## src/rtl/pll_seq_pkg.sv

```systemverilog
// Shared constants for the PLL lock sequencer: FSM encoding and default timing.
package pll_seq_pkg;

    localparam logic [2:0] S_HOLD    = 3'd0;
    localparam logic [2:0] S_SETTLE  = 3'd1;
    localparam logic [2:0] S_RELEASE = 3'd2;
    localparam logic [2:0] S_RUN     = 3'd3;
    localparam logic [2:0] S_HALT    = 3'd4;

    localparam int unsigned SETTLE_CYCLES_DEF = 16;
    localparam int unsigned HOLD_CYCLES_DEF   = 4;

endpackage

```

## src/rtl/reset_sync2.sv

```systemverilog
// Two-flop reset synchronizer: asserts asynchronously, releases on the second clk edge.
module reset_sync2 (
    input  logic clk,
    input  logic arst_n,
    output logic rst_sync_n
);

    logic meta;

    always_ff @(posedge clk or negedge arst_n) begin
        if (!arst_n) begin
            meta       <= 1'b0;
            rst_sync_n <= 1'b0;
        end else begin
            meta       <= 1'b1;
            rst_sync_n <= meta;
        end
    end

endmodule

```

## src/rtl/pll_lock_sequencer.sv

```systemverilog
// Sequences datapath reset release and clock enable after PLL lock, with a halt handshake.
module pll_lock_sequencer
    import pll_seq_pkg::*;
#(
    parameter int unsigned SETTLE_CYCLES = SETTLE_CYCLES_DEF,
    parameter int unsigned HOLD_CYCLES   = HOLD_CYCLES_DEF
) (
    input  logic        clk,
    input  logic        lock,
    input  logic        halt_req,
    output logic        halt_ack,
    output logic        dp_rst_n,
    output logic        dp_en,
    output logic        ready,
    output logic [31:0] run_cycles,
    output logic [2:0]  dbg_state
);

    localparam logic [15:0] SETTLE_LAST = 16'(SETTLE_CYCLES - 1);
    localparam logic [7:0]  HOLD_LAST   = 8'(HOLD_CYCLES - 1);

    logic        rst_n;
    logic [2:0]  state;
    logic [2:0]  next_state;
    logic [15:0] settle_cnt;
    logic [7:0]  hold_cnt;

    reset_sync2 u_sync (
        .clk        (clk),
        .arst_n     (lock),
        .rst_sync_n (rst_n)
    );

    // halt_req/halt_ack is a level handshake: halt_req is sampled only in RUN/HALT;
    // halt_ack is high exactly while frozen and follows halt_req with one cycle of latency.
    always_comb begin
        next_state = state;
        case (state)
            S_HOLD:    next_state = S_SETTLE;
            S_SETTLE:  if (settle_cnt == SETTLE_LAST) next_state = S_RELEASE;
            S_RELEASE: if (hold_cnt == HOLD_LAST) next_state = S_RUN;
            S_RUN:     if (halt_req) next_state = S_HALT;
            S_HALT:    if (!halt_req) next_state = S_RUN;
            default:   next_state = S_HOLD;
        endcase
    end

    // Outputs are decoded from next_state so they change on the same edge as the state.
    always_ff @(posedge clk or negedge rst_n) begin
        if (!rst_n) begin
            state      <= S_HOLD;
            settle_cnt <= '0;
            hold_cnt   <= '0;
            dp_rst_n   <= 1'b0;
            dp_en      <= 1'b0;
            ready      <= 1'b0;
            halt_ack   <= 1'b0;
            run_cycles <= '0;
        end else begin
            state      <= next_state;
            settle_cnt <= (state == S_SETTLE) ? settle_cnt + 16'd1 : 16'd0;
            hold_cnt   <= (state == S_RELEASE) ? hold_cnt + 8'd1 : 8'd0;
            dp_rst_n   <= (next_state == S_RELEASE) || (next_state == S_RUN) ||
                          (next_state == S_HALT);
            dp_en      <= (next_state == S_RUN);
            ready      <= (next_state == S_RUN) || (next_state == S_HALT);
            halt_ack   <= (next_state == S_HALT);
            if (dp_en) run_cycles <= run_cycles + 32'd1;
        end
    end

    assign dbg_state = state;

endmodule

```

## config.mk

```make
export PLATFORM = asap7
export DESIGN_NAME = pll_lock_sequencer
export DESIGN_NICKNAME = d
export VERILOG_FILES = /design/src/rtl/pll_seq_pkg.sv /design/src/rtl/reset_sync2.sv /design/src/rtl/pll_lock_sequencer.sv
export SDC_FILE = /design/constraint.sdc
export NUM_CORES = 1
export LEC_CHECK = 0
export BUFFER_PORTS_ARGS = -buffer_cell BUFx2_ASAP7_75t_R
export CORE_ASPECT_RATIO = 0.7
export CORE_MARGIN = 1
export CORE_UTILIZATION = 46
export CORNER = TC
export CTS_BUF_LIST = BUFx16f_ASAP7_75t_R
export CTS_CLUSTER_DIAMETER = 30
export DETAILED_ROUTE_END_ITERATION = 10
export PLACE_DENSITY = 0.67
export SLEW_MARGIN = 0
export SYNTH_ARGS = -nofsm -noshare
export SYNTH_HDL_FRONTEND = slang
export SYNTH_SLANG_ARGS = --single-unit
```

## constraint.sdc

```tcl
# times in ps, capacitances in fF
create_clock -name clk -period 330 [get_ports clk]
set_input_delay 66 -clock clk [delete_from_list [all_inputs] [get_ports clk]]
set_output_delay 66 -clock clk [all_outputs]
set_load 2 [all_outputs]
```

==> flow_summary.yaml, run 1 <==
drt:
  route.detailed.drc: 0
  wl_microns: 705
  viasPerCell: 5.92
  routed-wl-m4_microns: 53
  first_iter_violations: 50
  wl_m2_microns: 286
  drtAntennaViolNets: 0
  wl_m3_microns: 347
  num_vias: 2769
  first_pass_iters: 4
  post_drt_wl_per_cell_microns: 1.51
grt:
  grt_pass1_wl_microns: 1220
  grt_overflow: 0
  grt_pass1_vias: 2623
  grt_max_degree: 34
  grt_usage_pct: 6.76
yosys:
  syn_area_per_cell_sq_um: 0.159
  yosysMostFrequentCell: "DFFASRHQNx1"
  netlist_area_sq_um: 44.0
  synth_ff_type: "DFFASRHQNx1"
  syn_inst: 277
  ys_seq_elements: 64
  yosysSeqAreaShare_pct: 55.2
  async_flop_share_pct: 100
  synth.distinct_cells: 24
  synthTopCellsByArea: "DFFASRHQNx1 (55%), XNOR2x2 (5.8%), OR3x1 (4.6%), INVx1 (4.2%), OAI21x1 (4.0%)"
  synth.top_cells.by_count: "DFFASRHQNx1 (64), INVx1 (42), OR3x1 (23)"
  yosysTopAreaCell: "DFFASRHQNx1"
  yosys_warnings: 1
  synth_top_area_share_pct: 55.2
sta:
  period_needed_ps: 319
  layout_setup_ws_ps: 11.2
  hold_viol: 0
  skew_ps: 3.92
  setup_violations: 0
  clock.fmax_mhz: 3140
  whs_ps: 9.61
  worstMarginPinSlew_ps: 145
  setup_tns_ps: 0
  post-route-period-util_pct: 96.6
  drv_slew: 0
  rsz0062_at_grt: "no"
  relSlewSlack_pct: 54.7
final_layout:
  register_area_sq_um: 24.3
  fin_util_pct: 61.5
  drive_above_1_share_pct: 31.7
  multiInputGateArea_sq_um: 17.4
  fin_area_sq_um: 55.9
  fin_cells: 468
  areaGrowthSynthToFinish_pct: 27.2
  n_antenna_cell: 0
  fill_cells: 476
  finalNetCount: 409
clock_network:
  path_clk_slew_ps: 10
  cts_setup_buffers: 0
  cts_tree: "done"
  cts_made_buffers: 9
  clk_path_buf_depth: 2
  htree_num_levels: 3
  cts-resized-gates: 0
  cts.sinks: 64
  root_buffer: "BUFx16f"
  cts_hold_buf: 0
  clk_latency_ps: 46
placed_design:
  pre_cts_slack_ps: 6.38
  placed_cell_area_sq_um: 52.6
  gp_congestion: 0.499
  numPortBuffers: 41
  placedCellCount: 453
  dp_hpwl_microns: 533
die:
  die_h_microns: 10.2
  start_util_pct: 48.4
  std_cell_rows: 29
  die-area_sq_um: 139
  io_pins: 42
  die_x_microns: 13.7
  coreArea_sq_um: 90.9
power_and_ir_drop:
  p_total_mw: 0.612
  cellLeakagePower_nw: 45.3
  powerDensity_nw_per_um2: 10900
  ir_worst_vdd_uv: 4410
worst_setup_path:
  cp.required_ps: 355
  crit_arrival_ps: 344
  path_max_fanout: 7
  startpoint_type: "flip-flop"
  end_kind: "flip-flop"
  critPathKind: "reg -> reg"
flow_run:
  maxCapViolations: 0
min_path:
  hold_class: "in -> async"
run_status:
  status: "completed"
[kinds of logic after synthesis]
logic type / after synthesis / synth area share (%)
flip-flops: 64 / 55.2
AND/OR/NAND/NOR: 118 / 24.5
other: 1 / 0.0995
buffers and inverters: 47 / 5.17
XOR/XNOR: 26 / 9.62
AO/OA/AOI/OAI: 21 / 5.41
[flip-flops by register name (all words and copies together), names as in the netlist]
register / flops
u_sync.rst_sync_n: 1
settle_cnt: 16
dbg_state: 2
dp_en: 1
ready: 1
hold_cnt: 8
dp_rst_n: 1
run_cycles: 32
u_sync.meta: 1
halt_ack: 1
[final cells by class]
cell class	count	share of cell area, %
Sequential cell	64	43.4
Multi-Input combinational cell	165	31.1
Timing Repair Buffer	59	8.27
Clock buffer	9	5.16
Tie cell	65	5.09
Inverter	42	3.31
Tap cell	58	3.03
Clock inverter	6	0.626
[worst max-delay path, stage by stage (launching register included)]
cell         delay (ps)
DFFASRHQNx1          70
OR4x1                49
OR4x2                57
OR4x2                60
OR4x1                47
XNOR2x1              14
[power by group]
group	internal, mW	leakage [nW]	switching [mW]
clock network	0.191	4.91	0.100
registers	0.176	9.36	0.0163
logic	0.0610	31.0	0.0677
total	0.427	45.3	0.185
[worst paths after layout]
check,to,slack (ps),cells after the start,startpoint
max in group asynchronous,run_cycles[1]$_DFFE_PN0P_,160,2,u_sync.rst_sync_n$_DFF_PN0_
worst max-delay path,run_cycles[31]$_DFFE_PN0P_,11,5,run_cycles[5]$_DFFE_PN0P_
min in group clk,dp_en$_DFF_PN0_,36,2,halt_req
worst min-delay path,u_sync.meta$_DFF_PN0_,10,1,lock
worst min register to register,u_sync.rst_sync_n$_DFF_PN0_,48,1,u_sync.meta$_DFF_PN0_
worst max register to register,run_cycles[31]$_DFFE_PN0P_,11,5,run_cycles[5]$_DFFE_PN0P_
[per-layer routing]
layer | GRT usage [%] | share of wire, %
M7 | 0 | 0
M6 | 0 | 0
M5 | 1.84 | 2.6
M4 | 2.66 | 7.5
M3 | 13.5 | 49
M2 | 15.1 | 41
[layout by cell type (no fill, tap or decap), drive strengths merged]
master / netlist / layout
TIEHI: 1 / 65
OA211: 1 / 1
DFFASRHQN: 64 / 64
OAI21: 15 / 15
BUF: 5 / 68
OR2: 13 / 13
AND2: 17 / 17
OA21: 1 / 1
OR4: 11 / 11
NAND2: 19 / 19
NAND3: 1 / 1
OR3: 23 / 23
XNOR2: 20 / 20
OR5: 4 / 4
AOI21: 2 / 2
AND3: 19 / 19
XOR2: 6 / 6
INV: 42 / 48
NOR2: 5 / 5
AO21: 2 / 2
AND4: 6 / 6
Note: power is estimated with default switching activity, not from simulation.
==> inputs of run 2 (changes only) <==
Settings changed: PLACE_DENSITY 0.67 to not set, PLACE_DENSITY_LB_ADDON set to 0.2, SETUP_SLACK_MARGIN set to 30.0, SYNTH_HIERARCHICAL set to 1, SYNTH_MINIMUM_KEEP_SIZE set to 0.
==> run 2 against run 1 <==
Critical path type unchanged. Critical path depth stayed put. Hold slack worse by 1.9 ps. Clock-buffer cell count unchanged. Synthesized cell count is 1.1% lower. Routed wire length stayed put. Critical endpoint is now run_cycles[26]$_DFFE_PN0P_. Cell count up 0.43%. Final area is 0.34% higher. Largest power group unchanged. Sequential power decreased by 4%.
==> flow_summary.yaml, run 2 <==
worst_setup_path:
  r2r_start: "run_cycles[2]$_DFFE_PN0P_"
  cp.required_ps: 358
  crit_arrival_ps: 326
  rr_endpoint: "run_cycles[26]$_DFFE_PN0P_"
  startpoint_type: "flip-flop"
  end_kind: "flip-flop"
  reg2reg_depth: 5
  path_max_fanout: 7
  critPathKind: "reg -> reg"
  r2r_slack_ps: 32
final_layout:
  fill_cells: 482
  reg_top3: "run_cycles x32, settle_cnt x16, hold_cnt x8"
  register_area_sq_um: 24.3
  areaGrowthSynthToFinish_pct: 28.1
  largest_reg_flops: 32
  multiInputGateArea_sq_um: 16.9
  regMostFlops: "run_cycles"
  n_antenna_cell: 0
  final_cell_mix: "TIEHIx1 (65), DFFASRHQNx1 (64), INVx1 (43)"
  finalNetCount: 410
  drive_above_1_share_pct: 33.0
  layout_commonest_cell: "TIEHIx1"
drt:
  drtAntennaViolNets: 0
  wl_m3_microns: 330
  route.detailed.drc: 0
  viasPerCell: 6.02
  wl_microns: 705
  routed-wl-m4_microns: 66
  first_pass_iters: 2
  first_iter_violations: 56
  wl_m2_microns: 281
  num_vias: 2831
  post_drt_wl_per_cell_microns: 1.50
sta:
  setup_tns_ps: 0
  post-route-period-util_pct: 90.4
  rsz0062_at_grt: "yes"
  worstMarginPinSlew_ps: 187
  whs_ps: 7.70
  drv_slew: 0
  relSlewSlack_pct: 41.6
  hold_viol: 0
  skew_ps: 5.03
  clock.fmax_mhz: 3350
  period_needed_ps: 298
  setup_violations: 0
clock_network:
  clk_latency_ps: 48
  cts_hold_buf: 0
  cts_tree: "done"
  cts_made_buffers: 9
  root_buffer: "BUFx16f"
  clk_path_buf_depth: 2
  path_clk_slew_ps: 10
  cts.sinks: 64
  htree_num_levels: 3
yosys:
  yosysTopAreaCell: "DFFASRHQNx1"
  synth_ff_type: "DFFASRHQNx1"
  yosysSeqAreaShare_pct: 55.4
  synth.top_cells.by_count: "DFFASRHQNx1 (64), INVx1 (43), OR3x1 (22)"
  netlist_area_sq_um: 43.8
  yosys_warnings: 33
  ys_seq_elements: 64
  syn_inst: 274
  yosysMostFrequentCell: "DFFASRHQNx1"
  synth_top_area_share_pct: 55.4
  syn_area_per_cell_sq_um: 0.160
  synthTopCellsByArea: "DFFASRHQNx1 (55%), XNOR2x2 (5.9%), OR3x1 (4.4%), INVx1 (4.3%), AND3x1 (3.6%)"
  async_flop_share_pct: 100
  synth.distinct_cells: 28
placed_design:
  dp_hpwl_microns: 517
  gp_congestion: 0.559
  numPortBuffers: 41
flow_run:
  maxCapViolations: 0
power_and_ir_drop:
  p_switching_mw: 0.179
  clockPowerShare_pct: 49.1
  p_int_mw: 0.418
  switching_share_pct: 30.0
  powerDensity_nw_per_um2: 10600
  power_frac_seq_pct: 30.9
  ir_worst_vdd_uv: 3770
  cellLeakagePower_nw: 45.9
  combPwrFrac_pct: 20.1
die:
  start_util_pct: 48.1
  std_cell_rows: 29
  io_pins: 42
  coreArea_sq_um: 90.9
  die_h_microns: 10.2
  die_x_microns: 13.7
  die-area_sq_um: 139
grt:
  grt_usage_pct: 6.79
  grt_max_degree: 63
  grt_overflow: 0
  grt_pass1_vias: 2572
  grt_pass1_wl_microns: 1190
run_status:
  status: "completed"
min_path:
  hold_class: "in -> async"
[run 2: changes by cell type in the layout (fill, tap and decap cells not counted), moves of 3 or more]
cell     previous run  this run
BUFx3              17        24
NAND2x1            19        13
AO21x1              2         6
OR2x2              13         6
OAI21x1            15        12
[run 2: power by group through the flow]
stage / Sequential (mW) / Clock (mW) / Combinational [mW]
after floorplan: 0.192 / 0 / 0.0791
after global placement: 0.187 / 0 / 0.119
after detailed placement: 0.187 / 0 / 0.120
after CTS: 0.184 / 0.296 / 0.120
after global routing: 0.185 / 0.304 / 0.127
final: 0.184 / 0.293 / 0.120
[run 2: worst max path at each step]
stage,start,endpoint,slack [ps],depth (start not counted)
4_1_cts,run_cycles[2]$_DFFE_PN0P_,run_cycles[31]$_DFFE_PN0P_,31,5
2_1_floorplan,run_cycles[4]$_DFFE_PN0P_,run_cycles[31]$_DFFE_PN0P_,25,6
3_3_place_gp,run_cycles[4]$_DFFE_PN0P_,run_cycles[31]$_DFFE_PN0P_,24,5
5_1_grt,dp_en$_DFF_PN0_,run_cycles[9]$_DFFE_PN0P_,26,6
3_5_place_dp,run_cycles[4]$_DFFE_PN0P_,run_cycles[31]$_DFFE_PN0P_,22,5
6_report,run_cycles[2]$_DFFE_PN0P_,run_cycles[26]$_DFFE_PN0P_,32,5
[run 2: logic make-up after synthesis]
group | synth area share [%]
other | 0.200
xor gates and xnor gates | 9.66
DFF | 55.4
and+or+nand+nor | 22.0
AOI/OAI and AO/OA | 6.93
buffers and inverters | 5.83
[run 2: area by class of cell]
cell class | count | area share [%]
Sequential cell | 64 | 43.3
Tap cell | 58 | 3.02
Inverter | 45 | 3.61
Multi-Input combinational cell | 157 | 30.1
Timing Repair Buffer | 65 | 9.07
Tie cell | 65 | 5.07
Clock inverter | 7 | 0.728
Clock buffer | 9 | 5.15
[run 2: stage by stage]
step	setup slack (ps)	instances	cell area, sq um	utilization (%)	total power, mW
global route	25.9	470	56.1	61.7	0.616
finish	31.6	470	56.1	61.7	0.597
detailed placement	22.4	448	52.3	57.5	0.307
floorplan	25.3	337	46.6	-	0.271
CTS	31.1	466	55.7	61.3	0.601
global placement	24.3	448	52.3	57.5	0.306
[run 2: repair_timing]
action / CTS / global route
endpoints found under the hold margin: 0 / 0
setup buffers: 2 / 4
gates resized for setup: 1 / 0
endpoints found under the setup margin: 8 / 6
pin swaps: 3 / 7
[run 2: routing by layer]
metal  track usage, %  vias up  part of all wire [%]
M1                  -     1094                     -
M2               15.9     1561                    40
M3               12.0      142                    47
M4               3.63       34                   9.4
M5               2.12        0                   3.8
M6                  0        0                     0
M7                  0        -                     0
[run 2: critical path, cell delays in order (launching register included)]
cell         delay [ps]
DFFASRHQNx1          67
OR4x1                42
OR4x2                54
OR3x2                48
OR3x1                37
XNOR2x2              31
==> inputs of run 3 (changes only) <==
--- a/config.mk
+++ b/config.mk
@@ -7,4 +7,5 @@
 export LEC_CHECK = 0
 export BUFFER_PORTS_ARGS = -buffer_cell BUFx2_ASAP7_75t_R
+export CAP_MARGIN = 20
 export CORE_ASPECT_RATIO = 0.7
 export CORE_MARGIN = 1
==> constraint.sdc (replaced) <==
# times in ps, capacitances in fF
create_clock -name clk -period 330 [get_ports clk]
set_input_delay 66 -clock clk [delete_from_list [all_inputs] [get_ports clk]]
set_output_delay 66 -clock clk [all_outputs]
set_load 0.5 [all_outputs]
==> run 3 against run 2 <==
Global-route usage up 0.18 points. Final area rose by 0.81%. Clock skew decreased by 1.7 ps. Sequential share of layout area decreased by 0.35 points. Non-clock buffer count up 7. Highest routed layer unchanged.
==> flow_summary.yaml, run 3 (synthesis gave the netlist of run 2 again) <==
final_layout:
  finalNetCount: 417
  drive_above_1_share_pct: 33.1
  layout_commonest_cell: "TIEHIx1"
  regMostFlops: "run_cycles"
  areaGrowthSynthToFinish_pct: 29.2
  fill_cells: 469
  n_antenna_cell: 0
  register_area_sq_um: 24.3
  final_cell_mix: "TIEHIx1 (65), DFFASRHQNx1 (64), INVx1 (46)"
  largest_reg_flops: 32
  reg_top3: "run_cycles x32, settle_cnt x16, hold_cnt x8"
  multiInputGateArea_sq_um: 16.9
power_and_ir_drop:
  p_switching_mw: 0.169
  power_frac_seq_pct: 31.2
  ir_worst_vdd_uv: 4240
  cellLeakagePower_nw: 47.1
  clockPowerShare_pct: 48.7
  switching_share_pct: 28.7
  combPwrFrac_pct: 20.1
  p_int_mw: 0.419
  powerDensity_nw_per_um2: 10400
drt:
  first_iter_violations: 48
  first_pass_iters: 3
  post_drt_wl_per_cell_microns: 1.55
  drtAntennaViolNets: 0
  num_vias: 2941
  wl_microns: 736
  route.detailed.drc: 0
  viasPerCell: 6.19
run_status:
  status: "completed"
grt:
  grt_usage_pct: 6.97
  grt_pass1_vias: 2729
  grt_pass1_wl_microns: 1220
  grt_overflow: 0
  grt_max_degree: 63
sta:
  post-route-period-util_pct: 89.4
  layout_setup_ws_ps: 35.0
  period_needed_ps: 295
  skew_ps: 3.32
  hold_viol: 0
  rsz0062_at_grt: "yes"
  setup_tns_ps: 0
  setup_violations: 0
  clock.fmax_mhz: 3390
  drv_slew: 0
  worstMarginPinSlew_ps: 182
  whs_ps: 8.91
  relSlewSlack_pct: 43.0
clock_network:
  clk_latency_ps: 46
  root_buffer: "BUFx16f"
  cts.sinks: 64
  cts_made_buffers: 9
  cts_tree: "done"
  htree_num_levels: 3
  path_clk_slew_ps: 9
  cts_hold_buf: 0
  clk_path_buf_depth: 2
worst_setup_path:
  crit_arrival_ps: 322
  end_kind: "flip-flop"
  cp.required_ps: 357
  startpoint_type: "flip-flop"
  critPathKind: "reg -> reg"
  path_max_fanout: 7
min_path:
  hold_class: "in -> async"
die:
  io_pins: 42
  die_h_microns: 10.2
  std_cell_rows: 29
  coreArea_sq_um: 90.9
  start_util_pct: 48.1
  die_x_microns: 13.7
  die-area_sq_um: 139
placed_design:
  numPortBuffers: 41
  dp_hpwl_microns: 526
  gp_congestion: 0.524
  pre_cts_slack_ps: 23.1
flow_run:
  maxCapViolations: 0
-- run 3: metal layers --
layer / track usage (%) / up-vias / routed length [microns]
M3: 12.8 / 144 / 342
M2: 16.0 / 1654 / 301
M7: 0 / - / 0
M1: - / 1106 / -
M4: 2.87 / 37 / 61
M6: 0 / 0 / 0
M5: 2.87 / 0 / 30
-- run 3: final cells by class --
| class | count | share of cell area, % |
|---|---|---|
| Sequential cell | 64 | 42.9 |
| Multi-Input combinational cell | 157 | 29.9 |
| Timing Repair Buffer | 72 | 10.1 |
| Clock buffer | 9 | 5.11 |
| Tie cell | 65 | 5.03 |
| Inverter | 45 | 3.58 |
| Tap cell | 58 | 2.99 |
| Clock inverter | 5 | 0.438 |
-- run 3: power by group through the flow --
stage               clock (mW)  sequential [mW]  combinational [mW]
finish                   0.286            0.183               0.118
global route             0.296            0.185               0.125
CTS                      0.289            0.184               0.113
detailed placement           0            0.187               0.113
global placement             0            0.186               0.112
floorplan                    0            0.192              0.0728
-- run 3: critical path: stages, from the launching register on --
cell         delay [ps]
DFFASRHQNx1          62
OR4x1                45
OR4x2                54
OR3x2                48
OR3x1                36
XNOR2x2              30
-- run 3: repair_timing --
action	in CTS	in global routing
setup endpoints to repair	6	9
gates resized for setup	1	0
pin swaps	1	9
setup buffers	1	10
-- run 3: per-stage QoR --
step | total power, mW | area [sq um] | std cells | utilization [%]
2_1_floorplan | 0.265 | 46.6 | 337 | -
3_3_place_gp | 0.298 | 52.4 | 450 | 57.7
3_5_place_dp | 0.299 | 52.4 | 450 | 57.7
4_1_cts | 0.587 | 55.7 | 465 | 61.2
5_1_grt | 0.605 | 56.5 | 475 | 62.2
6_report | 0.588 | 56.5 | 475 | 62.2
-- run 3: worst paths after layout --
check	from	endpoint	slack, ps	depth (start not counted)
setup reg to reg	run_cycles[3]$_DFFE_PN0P_	run_cycles[26]$_DFFE_PN0P_	35	5
max in group asynchronous	u_sync/rst_sync_n$_DFF_PN0_	run_cycles[6]$_DFFE_PN0P_	198	1
min in group clk	halt_req	halt_ack$_DFF_PN0_	44	2
hold reg to reg	u_sync/meta$_DFF_PN0_	u_sync/rst_sync_n$_DFF_PN0_	52	1
setup / recovery	run_cycles[3]$_DFFE_PN0P_	run_cycles[26]$_DFFE_PN0P_	35	5
hold / removal	lock	u_sync/meta$_DFF_PN0_	9	1
